`src/rtl/fetch_sequencer_pkg.sv`:
```
// Shared types and defaults for the instruction fetch sequencer.
// State encoding is fixed at 3 bits so it stays stable across tools and debug dumps.
package fetch_sequencer_pkg;

  localparam int ADDR_W_DEF       = 16;
  localparam int DATA_W_DEF       = 16;
  localparam int MEM_WAIT_MAX_DEF = 15;

  typedef enum logic [2:0] {
    FS_IDLE  = 3'd0,
    FS_FETCH = 3'd1,
    FS_HOLD  = 3'd2,
    FS_HALT  = 3'd3,
    FS_ERR   = 3'd4
  } fetch_state_e;

  // Width needed to hold 0..max_val; at least one bit.
  function automatic int wait_cnt_w(input int max_val);
    return (max_val < 1) ? 1 : $clog2(max_val + 1);
  endfunction

endpackage

```
`src/rtl/fetch_sequencer_if.sv`:
```
// Bundle of the PC control, instruction memory, decoder and branch/halt signals
// around the fetch sequencer; master is the sequencer side.
interface fetch_sequencer_if
  import fetch_sequencer_pkg::*;
#(
  parameter int ADDR_W = ADDR_W_DEF,
  parameter int DATA_W = DATA_W_DEF
);

  logic [ADDR_W-1:0] o_pc_set_address;
  logic              o_pc_set_en;
  logic              o_pc_lock;
  logic              o_pc_address_en;
  logic              o_mem_req;
  logic              i_mem_ready;
  logic [DATA_W-1:0] i_mem_rdata;
  logic [DATA_W-1:0] o_instr;
  logic              o_instr_valid;
  logic              i_instr_ready;
  logic              i_branch_valid;
  logic [ADDR_W-1:0] i_branch_target;
  logic              i_halt;
  logic              o_halted;
  logic              o_timeout;

  modport master (
    output o_pc_set_address, o_pc_set_en, o_pc_lock, o_pc_address_en, o_mem_req,
    output o_instr, o_instr_valid, o_halted, o_timeout,
    input  i_mem_ready, i_mem_rdata, i_instr_ready, i_branch_valid, i_branch_target, i_halt
  );

  modport slave (
    input  o_pc_set_address, o_pc_set_en, o_pc_lock, o_pc_address_en, o_mem_req,
    input  o_instr, o_instr_valid, o_halted, o_timeout,
    output i_mem_ready, i_mem_rdata, i_instr_ready, i_branch_valid, i_branch_target, i_halt
  );

endinterface

```
`src/rtl/fetch_wait_timer.sv`:
```
// Saturating count of consecutive memory-wait cycles; expired flags that one
// more counted cycle reaches MAX_COUNT.
module fetch_wait_timer
  import fetch_sequencer_pkg::*;
#(
  parameter int MAX_COUNT = MEM_WAIT_MAX_DEF
) (
  input  logic clk,
  input  logic rst,
  input  logic count,
  input  logic clear,
  output logic expired
);

  localparam int CNT_W = wait_cnt_w(MAX_COUNT);
  localparam logic [CNT_W-1:0] CNT_MAX  = CNT_W'(MAX_COUNT);
  localparam logic [CNT_W-1:0] CNT_LAST = CNT_W'(MAX_COUNT - 1);

  logic [CNT_W-1:0] cnt_r;

  // wait counter: clear wins, saturates at MAX_COUNT
  always_ff @(posedge clk or posedge rst) begin
    if (rst) begin
      cnt_r <= '0;
    end else if (clear) begin
      cnt_r <= '0;
    end else if (count && (cnt_r != CNT_MAX)) begin
      cnt_r <= cnt_r + CNT_W'(1);
    end else begin
      cnt_r <= cnt_r;
    end
  end

  assign expired = (cnt_r >= CNT_LAST);

endmodule

```
`src/rtl/fetch_sequencer.sv`:
```
// Fetch sequencer: steers program_counter, requests instruction memory and holds
// one fetched word for the decoder; handles redirects, halt and fetch timeout.
module fetch_sequencer
  import fetch_sequencer_pkg::*;
#(
  parameter int ADDR_W       = ADDR_W_DEF,
  parameter int DATA_W       = DATA_W_DEF,
  parameter int MEM_WAIT_MAX = MEM_WAIT_MAX_DEF
) (
  input logic               clk,
  input logic               rst,
  fetch_sequencer_if.master bus
);

  fetch_state_e      state_r;
  fetch_state_e      next_state_s;
  logic [DATA_W-1:0] instr_r;
  logic              instr_valid_r;
  logic              timeout_r;
  logic [ADDR_W-1:0] branch_target_s;

  logic redirect_s;
  logic accept_s;
  logic pc_lock_s;
  logic mem_req_s;
  logic wait_count_s;
  logic wait_clear_s;
  logic wait_expired_s;
  logic timeout_set_s;

  // Count only while genuinely waiting in FETCH; any exit or redirect restarts it.
  assign wait_count_s = (state_r == FS_FETCH) && !bus.i_mem_ready &&
                        !bus.i_branch_valid && !bus.i_halt;
  assign wait_clear_s = !wait_count_s;

  fetch_wait_timer #(.MAX_COUNT(MEM_WAIT_MAX)) u_wait_timer (
    .clk     (clk),
    .rst     (rst),
    .count   (wait_count_s),
    .clear   (wait_clear_s),
    .expired (wait_expired_s)
  );

  // next-state and control decode; redirect > halt > hold/timeout
  always_comb begin
    next_state_s = state_r;
    redirect_s   = 1'b0;
    accept_s     = 1'b0;
    pc_lock_s    = 1'b1;
    mem_req_s    = 1'b0;
    case (state_r)
      FS_IDLE: begin
        redirect_s   = bus.i_branch_valid;
        next_state_s = bus.i_halt ? FS_HALT : FS_FETCH;
      end
      FS_FETCH: begin
        mem_req_s  = 1'b1;
        redirect_s = bus.i_branch_valid;
        accept_s   = !bus.i_branch_valid && bus.i_mem_ready &&
                     (!instr_valid_r || bus.i_instr_ready);
        pc_lock_s  = !accept_s;
        if (bus.i_branch_valid || bus.i_halt) begin
          next_state_s = bus.i_halt ? FS_HALT : FS_FETCH;
        end else if (bus.i_mem_ready) begin
          next_state_s = accept_s ? FS_FETCH : FS_HOLD;
        end else begin
          next_state_s = wait_expired_s ? FS_ERR : FS_FETCH;
        end
      end
      FS_HOLD: begin
        redirect_s = bus.i_branch_valid;
        if (bus.i_branch_valid || bus.i_halt) begin
          next_state_s = bus.i_halt ? FS_HALT : FS_FETCH;
        end else begin
          next_state_s = bus.i_instr_ready ? FS_FETCH : FS_HOLD;
        end
      end
      FS_HALT: begin
        next_state_s = bus.i_halt ? FS_HALT : FS_FETCH;
      end
      FS_ERR: begin
        next_state_s = FS_ERR;
      end
      default: begin
        next_state_s = FS_ERR;
      end
    endcase
  end

  assign timeout_set_s = (state_r == FS_FETCH) && (next_state_s == FS_ERR);

  // state register
  always_ff @(posedge clk or posedge rst) begin
    if (rst) begin
      state_r <= FS_IDLE;
    end else begin
      state_r <= next_state_s;
    end
  end

  // one-entry instruction buffer; a redirect flushes even a same-cycle word
  always_ff @(posedge clk or posedge rst) begin
    if (rst) begin
      instr_r       <= '0;
      instr_valid_r <= 1'b0;
    end else if (redirect_s) begin
      instr_r       <= instr_r;
      instr_valid_r <= 1'b0;
    end else if (accept_s) begin
      instr_r       <= bus.i_mem_rdata;
      instr_valid_r <= 1'b1;
    end else if (bus.i_instr_ready) begin
      instr_r       <= instr_r;
      instr_valid_r <= 1'b0;
    end else begin
      instr_r       <= instr_r;
      instr_valid_r <= instr_valid_r;
    end
  end

  // sticky timeout flag, cleared only by reset
  always_ff @(posedge clk or posedge rst) begin
    if (rst) begin
      timeout_r <= 1'b0;
    end else begin
      timeout_r <= timeout_r | timeout_set_s;
    end
  end

  assign branch_target_s      = bus.i_branch_target;
  assign bus.o_pc_set_address = branch_target_s;
  assign bus.o_pc_set_en      = redirect_s & ~rst;
  assign bus.o_pc_lock        = pc_lock_s | rst;
  assign bus.o_pc_address_en  = mem_req_s & ~rst;
  assign bus.o_mem_req        = mem_req_s & ~rst;
  assign bus.o_instr          = instr_r;
  assign bus.o_instr_valid    = instr_valid_r;
  assign bus.o_halted         = (state_r == FS_HALT);
  assign bus.o_timeout        = timeout_r;

endmodule

```
`src/flat_wrapper.sv`:
```
// flat-port wrapper written by rule: the top's interface ports become plain ports
module fetch_sequencer_flat import fetch_sequencer_pkg::*;
#(
  parameter int ADDR_W       = ADDR_W_DEF,
  parameter int DATA_W       = DATA_W_DEF,
  parameter int MEM_WAIT_MAX = MEM_WAIT_MAX_DEF
)
  (clk, rst, bus_o_pc_set_address, bus_o_pc_set_en, bus_o_pc_lock, bus_o_pc_address_en, bus_o_mem_req, bus_o_instr, bus_o_instr_valid, bus_o_halted, bus_o_timeout, bus_i_mem_ready, bus_i_mem_rdata, bus_i_instr_ready, bus_i_branch_valid, bus_i_branch_target, bus_i_halt);
  fetch_sequencer_if #(.ADDR_W(ADDR_W), .DATA_W(DATA_W)) bus_i ();
  input logic clk;
  input logic rst;
  output wire logic [$bits(bus_i.o_pc_set_address)-1:0] bus_o_pc_set_address;
  output wire logic [$bits(bus_i.o_pc_set_en)-1:0] bus_o_pc_set_en;
  output wire logic [$bits(bus_i.o_pc_lock)-1:0] bus_o_pc_lock;
  output wire logic [$bits(bus_i.o_pc_address_en)-1:0] bus_o_pc_address_en;
  output wire logic [$bits(bus_i.o_mem_req)-1:0] bus_o_mem_req;
  output wire logic [$bits(bus_i.o_instr)-1:0] bus_o_instr;
  output wire logic [$bits(bus_i.o_instr_valid)-1:0] bus_o_instr_valid;
  output wire logic [$bits(bus_i.o_halted)-1:0] bus_o_halted;
  output wire logic [$bits(bus_i.o_timeout)-1:0] bus_o_timeout;
  input wire logic [$bits(bus_i.i_mem_ready)-1:0] bus_i_mem_ready;
  input wire logic [$bits(bus_i.i_mem_rdata)-1:0] bus_i_mem_rdata;
  input wire logic [$bits(bus_i.i_instr_ready)-1:0] bus_i_instr_ready;
  input wire logic [$bits(bus_i.i_branch_valid)-1:0] bus_i_branch_valid;
  input wire logic [$bits(bus_i.i_branch_target)-1:0] bus_i_branch_target;
  input wire logic [$bits(bus_i.i_halt)-1:0] bus_i_halt;
  assign bus_o_pc_set_address = bus_i.o_pc_set_address;
  assign bus_o_pc_set_en = bus_i.o_pc_set_en;
  assign bus_o_pc_lock = bus_i.o_pc_lock;
  assign bus_o_pc_address_en = bus_i.o_pc_address_en;
  assign bus_o_mem_req = bus_i.o_mem_req;
  assign bus_o_instr = bus_i.o_instr;
  assign bus_o_instr_valid = bus_i.o_instr_valid;
  assign bus_o_halted = bus_i.o_halted;
  assign bus_o_timeout = bus_i.o_timeout;
  assign bus_i.i_mem_ready = bus_i_mem_ready;
  assign bus_i.i_mem_rdata = bus_i_mem_rdata;
  assign bus_i.i_instr_ready = bus_i_instr_ready;
  assign bus_i.i_branch_valid = bus_i_branch_valid;
  assign bus_i.i_branch_target = bus_i_branch_target;
  assign bus_i.i_halt = bus_i_halt;
  fetch_sequencer #(.ADDR_W(ADDR_W), .DATA_W(DATA_W), .MEM_WAIT_MAX(MEM_WAIT_MAX)) u_core (.clk(clk), .rst(rst), .bus(bus_i));
endmodule
```
`config.mk`:
```
export PLATFORM = ihp-sg13g2
export DESIGN_NAME = fetch_sequencer_flat
export DESIGN_NICKNAME = d
export VERILOG_FILES = /design/src/rtl/fetch_sequencer_pkg.sv /design/src/rtl/fetch_sequencer_if.sv /design/src/rtl/fetch_wait_timer.sv /design/src/rtl/fetch_sequencer.sv /design/src/flat_wrapper.sv
export SDC_FILE = /design/constraint.sdc
export NUM_CORES = 1
export LEC_CHECK = 0
export BUFFER_PORTS_ARGS = -buffer_cell sg13g2_buf_2
export CORE_MARGIN = 35
export CORE_UTILIZATION = 40
export CTS_CLUSTER_SIZE = 7
export DETAILED_ROUTE_END_ITERATION = 8
export PLACE_DENSITY = 0.7
export SYNTH_ARGS = -nofsm -noshare
export SYNTH_HDL_FRONTEND = slang
export SYNTH_SLANG_ARGS = --single-unit
```
`constraint.sdc`:
```
create_clock -name clk -period 1.4 [get_ports clk]
set_input_delay 0.14 -clock clk [delete_from_list [all_inputs] [get_ports clk]]
set_output_delay 0.14 -clock clk [all_outputs]
set_load 0.03 [all_outputs]
```
# == After elaboration in Yosys (flattened, before gate mapping) ==
# Cells that the tools add are included.
# totals
in_bits,38
output_inout_bits,39
ff_bits,25
word_cells,55
# op_classes
n_reduce_logical,19
n_mux,17
order_cmp,1
eq_ne,6
n_addsub,1
n_bitwise,6
# op_table
op,count
$mux 3,4
$pmux 3 s3,1
$mux 4,2
$logic_and 1x1->1,7
$mux 1,7
$eq 3x2->1 const B,2
$mux 2,3
$logic_not 1->1,5
$add 4x1->4 const B,1
$ge 4x4->1 const B,1
$ne 4x4->1 const B,1
$eq 3x1->1 const B,1
$eq 3x3->1 const B,1
$logic_not 3->1,1
$reduce_bool 3->1,1
$reduce_or 3->1,1
$and 1x1->1,2
$logic_or 1x1->1,2
$ne 2x1->1 const B,1
$not 1->1,2
$or 1x1->1,2
$reduce_and 2->1,1
$reduce_or 2->1,1

# == Logic depth before layout (Yosys ltp) ==
# Gate-level depths: netlist of the first run.
# depth
ltp_word,10
mapped_depth,4
depth_no_buf,3

# == Cells and area by module ==
# Synthesis of the first run repeated with hierarchy kept, for this count alone.
# hier_totals
hier_cells,107
hier_area_um2,2102.9
# modules_own_cells
mod,area_per_inst_um2,n_inst,cells_each,seq_area_each_um2
fetch_sequencer,1756.3,1,86,1028.8
fetch_wait_timer,346.6,1,21,196.0

# == Least setup slack after synthesis of the first run ==
# No wires, ideal clock.
# synth_path
kind,register -> output
from,register u_core.instr_valid_r (netlist: u_core.bus.o_instr_valid)
to,output bus_o_pc_lock
path_slack_ns,0.171
arrival_ns,1.089
n_path_buf,1
path_stages_with_launch,5
path_cell_list,dfrbpq_1 -> nor2b_1 -> nor4_2 -> buf_8 -> nand2_1
# synth_via
elab_chain_len,6
# synth_rtl
element,line,text
start: declaration,fetch_sequencer.sv:18,logic instr_valid_r;
start signal: assignment,fetch_sequencer.sv:117,instr_valid_r <= instr_valid_r;
$logic_not 1->1,fetch_sequencer.sv:60,(!instr_valid_r || bus.i_instr_ready);
$logic_or 1x1->1,fetch_sequencer.sv:60,
$logic_and 1x1->1,fetch_sequencer.sv:59,accept_s = !bus.i_branch_valid && bus.i_mem_ready &&
$logic_not 1->1,fetch_sequencer.sv:61,pc_lock_s = !accept_s;
$mux 1,fetch_sequencer.sv:51,case (state_r)
$or 1x1->1,fetch_sequencer.sv:133,assign bus.o_pc_lock = pc_lock_s | rst;
end: declaration,flat_wrapper.sv:14,output wire logic [$bits(bus_i.o_pc_lock)-1:0] bus_o_pc_lock;
# Every way passes these cells.

# == Final worst setup path of the first run ==
# layout_path
from,register u_core.state_r[1]
to,output bus_o_pc_lock
# layout_via
elab_chain_len,3
# layout_rtl
element,line,text
start: declaration,fetch_sequencer.sv:15,fetch_state_e state_r;
start signal: assignment,fetch_sequencer.sv:97,state_r <= next_state_s;
$eq 3x1->1,fetch_sequencer.sv:51,
$mux 1,fetch_sequencer.sv:51,
$or 1x1->1,fetch_sequencer.sv:133,
# Every way passes these cells.

==> impl_metrics.toml, run 1 <==
[final_layout]
drive_gt1_share_pct = 41.0
fin_cells = 144
nets = 181
n_fill_cell = 292
syn2layout_area_growth_pct = 17.6
register_area_sq_um = 1220
n_antenna_cell = 0
multi_input_comb_area_sq_um = 700

[global_routing]
antenna_found_initial = 0
grt_pass1_vias = 869
grt_usage_pct = 3.15
top_usage_layer = "Metal2"
use_metal2_pct = 6.46
grt_pass1_wl_mm = 6.54
grt_max_degree = 9
grt_use_metal3_pct = 6.10
overflow = 0
grt_use_metal4_pct = 0.0445

[worst_setup_path]
slowest_stage = "nor4_2"
r2r_slack_ps = 210
path_depth = 4
startpoint = "u_core.state_r[1]"
path_cells = "nand2b_2 -> nor4_2 -> nand2_1 -> buf_2"
rr_worst_depth = 4
start_kind = "register"
critPathMaxFanout = 6
arrival_ps = 1080
path_class = "register to primary output"
r2r-end = "u_core.bus.o_instr[11]"
endpoint = "bus_o_pc_lock"
cpPeakStageDelay_ps = 290
critPathTopFamily = "simple AND/OR/NAND/NOR gates"
crit_required_ps = 1260
crit_path_end_kind = "primary output"
cp.buffers_inverters = 1
reg2reg_from = "u_core.state_r[1]"

[pwr]
cellPowerDensity_nw_per_um2 = 543
peakVddDrop_uv = 1080
power_leakage_nw = 165

[floorplan]
initial_utilization_pct = 42.8
die_x_um = 143
core_area_sq_um = 4930
design.die.area_sq_um = 20400
io_pins = 77
die_height_um = 143
taps = 0
rows = 18

[drt]
drt_pass1_iterations = 4
ant_nets = 0
via_per_inst = 5.60
avgRoutedWirePerCell_um = 33.3
drc = 0
num_vias = 806
drtIter0Drc = 33
routed_wl_mm = 4.79

[clock_network]
htreeDepth = 2
cts_setup_buffers = 0
insertion_delay_ps = 190
cts_inserted_buffers = 5
cts.reportedPaths.clkPinSlew_ps = 50
tritoncts = "done"
cts.hold.buffers_added = 0
cts_buffer_depth = 2
clockRootBuffer = "buf_4"
post_cts_resized = 0
cts_num_sinks = 25

[synth]
syn_nets = 144
post-synth-top-area-cell = "dfrbpq_1"
synth_area_per_cell_sq_um = 19.9
yosys-top-cells-area = "dfrbpq_1 58%, mux2_1 8.6%, mux2_2 6.6%"
yosysSeqAreaShare_pct = 58.0
ys_warn_count = 1
syn_inst = 106
synth-seq-cells = 25
synth.distinct_cells = 22
syn_area_sq_um = 2110
synth_top_area_share_pct = 58.0

[placement]
pre_cts_ws_ps = 212
dp.cells = 136
dpl.hpwl_mm = 4.03
place.gp.congestion = 0.548
port-buffer-count = 44

[timing]
fmax_mhz = 823
fin_setup_tns_ps = 0
finalSetupViolCount = 0
final.min_clock_period_ps = 1220
finClkSkew_ps = 2.04
rsz0062_at_grt = "no"
layout_setup_ws_ps = 185
tightestPinTransition_ps = 304
drv_slew = 0
finalCritPeriodShare_pct = 86.8
drv_fanout = 0
finalHoldViolations = 0
maxSlewHeadroom_pct = 87.9

[min_path]
hp-class = "input port to register"

[job]
maxCapViolCount = 0

[status]
outcome = "finished, final reports clean"
## cells by family (layout without fill, tap and decap cells)
family | count (synthesis) | count (layout) | share of synthesized area, %
AND/OR/NAND/NOR | 29 | 29 | 13.3
flip-flops | 25 | 25 | 58.0
buffers and inverters | 25 | 63 | 8.85
multiplexers | 17 | 17 | 15.2
AO/OA/AOI/OAI | 10 | 10 | 4.64
## placed cells by master (no fill, tap or decap), drive strengths merged
master	n
nor4	1
a22oi	1
mux2	17
or4	1
inv	9
and3	2
nand2b	2
a221oi	1
or2	1
nand4	1
nor3	4
nor2b	6
a21oi	6
o21ai	2
nor2	5
dfrbpq	25
nand2	3
nand3	3
buf	54
## worst min-delay path by stage
stage / to / slack [ps] / from / cells past startpoint
detailed placement: bus_o_pc_set_address[0] / 280 / bus_i_branch_target[0] / 0
floorplan: u_core.state_r[1] / 260 / bus_i_halt / 2
finish: u_core.bus.o_instr[13] / 140 / bus_i_mem_rdata[13] / 2
global placement: u_core.bus.o_timeout / 280 / u_core.bus.o_timeout / 2
global route: u_core.bus.o_instr[13] / 120 / bus_i_mem_rdata[13] / 2
CTS: u_core.bus.o_instr[13] / 130 / bus_i_mem_rdata[13] / 2
## cell usage after synthesis
cell type   n
or4_1       1
and3_1      2
mux2_1     10
inv_1       6
buf_1      18
a22oi_1     1
nor3_1      4
or2_1       1
nand2b_2    1
nand2b_1    1
dfrbpq_1   25
nor4_2      1
a21oi_1     6
nand2_1     3
nand3_1     3
buf_8       1
nor2b_1     6
mux2_2      7
o21ai_1     2
nor2_1      5
nand4_1     1
a221oi_1    1
## routing by layer
layer / wire length (um) / part of all wire (%)
Metal3: 2560 / 53
Metal5: 0 / 0
Metal2: 2190 / 46
Metal4: 40 / 0.83
## flip-flops by register name, summed over array words and instances, names as in the netlist
register / count
u_core.bus.o_instr: 16
u_core.bus.o_instr_valid: 1
u_core.bus.o_timeout: 1
u_core.state_r: 3
u_core.u_wait_timer.cnt_r: 4
## power by group
| group | internal [W] | switching [W] | total (W) |
|---|---|---|---|
| Combinational | 0.0000370 | 0.0000431 | 0.0000801 |
| Clock | 0.000138 | 0.000153 | 0.000291 |
| Sequential | 0.000973 | 0.00000542 | 0.000979 |
| Total | 0.00115 | 0.000201 | 0.00135 |
## stage by stage
stage | cell area, sq um | util [%] | power, W | hold slack (ps)
2_1_floorplan | 2110 | - | 0.00106 | 264
3_3_place_gp | 2400 | 48.6 | 0.00107 | 276
3_5_place_dp | 2400 | 48.6 | 0.00107 | 280
4_1_cts | 2480 | 50.4 | 0.00136 | 130
5_1_grt | 2480 | 50.4 | 0.00139 | 119
6_report | 2480 | 50.4 | 0.00135 | 135
## area by class of cell
cell class              count  share of cell area (%)
multi-input cells          56                    28.2
repair buffers             49                    17.6
flip-flops and latches     25                    49.3
clock buffers               5                    2.92
clock inverters             3                   0.657
inverters                   6                    1.31
(Power assumes the default switching activity.)
==> run 2, diff against run 1 <==
- SETUP_SLACK_MARGIN: unset -> 0.5
==> run 2 against run 1 <==
Non-clock buffer count increased by 11. Register-to-register slack better by 150 ps. Die area stayed put. Largest power group unchanged. Highest routed layer unchanged. Clock skew about the same. Design area up 8.3%.
==> impl_metrics.toml, run 2 (synthesis gave the netlist of run 1 again) <==
[global_routing]
grt_usage_pct = 3.16
grt_pass1_wl_mm = 6.61
overflow = 0
antenna_found_initial = 0
grt_pass1_vias = 877
grt_max_degree = 9

[timing]
drv_fanout = 0
fmax_mhz = 945
tightestPinTransition_ps = 190
finalSetupViolCount = 0
finalHoldViolations = 0
fin_setup_tns_ps = 0
finalCritPeriodShare_pct = 75.6
whs_ps = 137
final.min_clock_period_ps = 1060
drv_slew = 0
rsz0062_at_grt = "yes"
finClkSkew_ps = 2.24
maxSlewHeadroom_pct = 92.4

[job]
maxCapViolCount = 0

[worst_setup_path]
critPathMaxFanout = 2
start_kind = "register"
crit_path_end_kind = "primary output"
arrival_ps = 920
crit_required_ps = 1260
path_class = "register to primary output"
rr_worst_depth = 6

[pwr]
p_sw_w = 0.000203
power_leakage_nw = 159
p_int_w = 0.00115
clkPwrFrac_pct = 21.6
peakVddDrop_uv = 3370
pwr-share-comb_pct = 6.0
sw_frac_of_total_pct = 15.0
p_total_w = 0.00135
seq_power_share_pct = 72.3
cellPowerDensity_nw_per_um2 = 503

[drt]
ant_nets = 0
route.metal3.wl_mm = 2.68
routed_wl_mm = 5.01
top_layer = "Metal4"
wl_metal4_um = 18
avgRoutedWirePerCell_um = 32.3
via_per_inst = 5.68
drc = 0
num_vias = 881
drt_pass1_iterations = 4
wl_metal2_mm = 2.32
drtIter0Drc = 17

[clock_network]
cts.hold.buffers_added = 0
cts_inserted_buffers = 5
htreeDepth = 2
insertion_delay_ps = 190
cts.reportedPaths.clkPinSlew_ps = 50
clockRootBuffer = "buf_4"
cts_num_sinks = 25
cts_buffer_depth = 2
tritoncts = "done"

[final_layout]
n_fill_cell = 268
layout_commonest_cell = "buf_2"
n_antenna_cell = 0
largest_reg_flops = 16
final_cell_mix = "44 x buf_2, 21 x dfrbpq_1, 10 x mux2_1, 10 x buf_1, 8 x inv_1"
drive_gt1_share_pct = 49.0
nets = 192
syn2layout_area_growth_pct = 27.3

[floorplan]
rows = 18
taps = 0
initial_utilization_pct = 42.8
design.die.area_sq_um = 20400
io_pins = 77
die_x_um = 143
core_area_sq_um = 4930
die_height_um = 143

[min_path]
hp-class = "input port to register"
min_path_cells = 2

[placement]
place.gp.congestion = 0.569
port-buffer-count = 44
dpl.hpwl_mm = 4.08

[status]
outcome = "finished, final reports clean"
## run 2: cell count changes in the layout (fill, tap and decap cells not counted), sizes merged
| cell | change |
|---|---|
| buf | +11 |
## run 2: final timing paths
path / start / end / slack, ps
min in group asynchronous: rst / u_core.state_r[2] / 200
worst max-delay path: u_core.state_r[1] / bus_o_pc_lock / 340
worst min register to register: u_core.bus.o_timeout / u_core.bus.o_timeout / 280
worst max register to register: u_core.state_r[1] / u_core.bus.o_instr[15] / 360
max in group asynchronous: rst / u_core.bus.o_instr[0] / 790
worst min-delay path: bus_i_mem_rdata[10] / u_core.bus.o_instr[10] / 140
## run 2: timing repair
item	CTS	global route
gates resized for setup	9	15
endpoints found under the setup margin	18	27
pin swaps	1	3
setup buffers	4	6
## run 2: worst max-delay path, cell delays in order, from the launching register on
cell	delay, ps
dfrbpq_2	190
nand2b_2	110
nor4_2	150
buf_4	130
nand2_2	60
buf_8	90
## run 2: final cells by class
type	instances	area, sq um	share of cell area [%]
sequential	25	1230	45.8
multi-input combinational	56	729	27.1
timing repair buffer	60	604	22.5
clock buffer	5	72.6	2.70
inverter	6	34.5	1.28
clock inverter	3	16.3	0.607
## run 2: metrics by stage
step | cells | area (sq um) | util (%) | setup slack, ps
5_1_grt | 155 | 2690 | 54.5 | 273
2_1_floorplan | 106 | 2120 | - | 273
6_report | 155 | 2690 | 54.5 | 342
3_5_place_dp | 137 | 2410 | 48.9 | 241
3_3_place_gp | 137 | 2410 | 48.9 | 262
4_1_cts | 149 | 2570 | 52.0 | 296
## run 2: power groups by stage
stage / Combinational [W] / Clock [W] / Sequential (W)
floorplan: 0.0000533 / 0 / 0.00101
global placement: 0.0000821 / 0 / 0.000991
detailed placement: 0.0000826 / 0 / 0.000991
CTS: 0.0000833 / 0.000300 / 0.000979
global route: 0.0000880 / 0.000327 / 0.000978
finish: 0.0000817 / 0.000293 / 0.000979
## run 2: layer usage
metal	GRT usage, %	up-vias
Metal1	-	463
Metal3	6.05	6
Metal4	0.0445	0
Metal5	0	-
Metal2	6.59	412
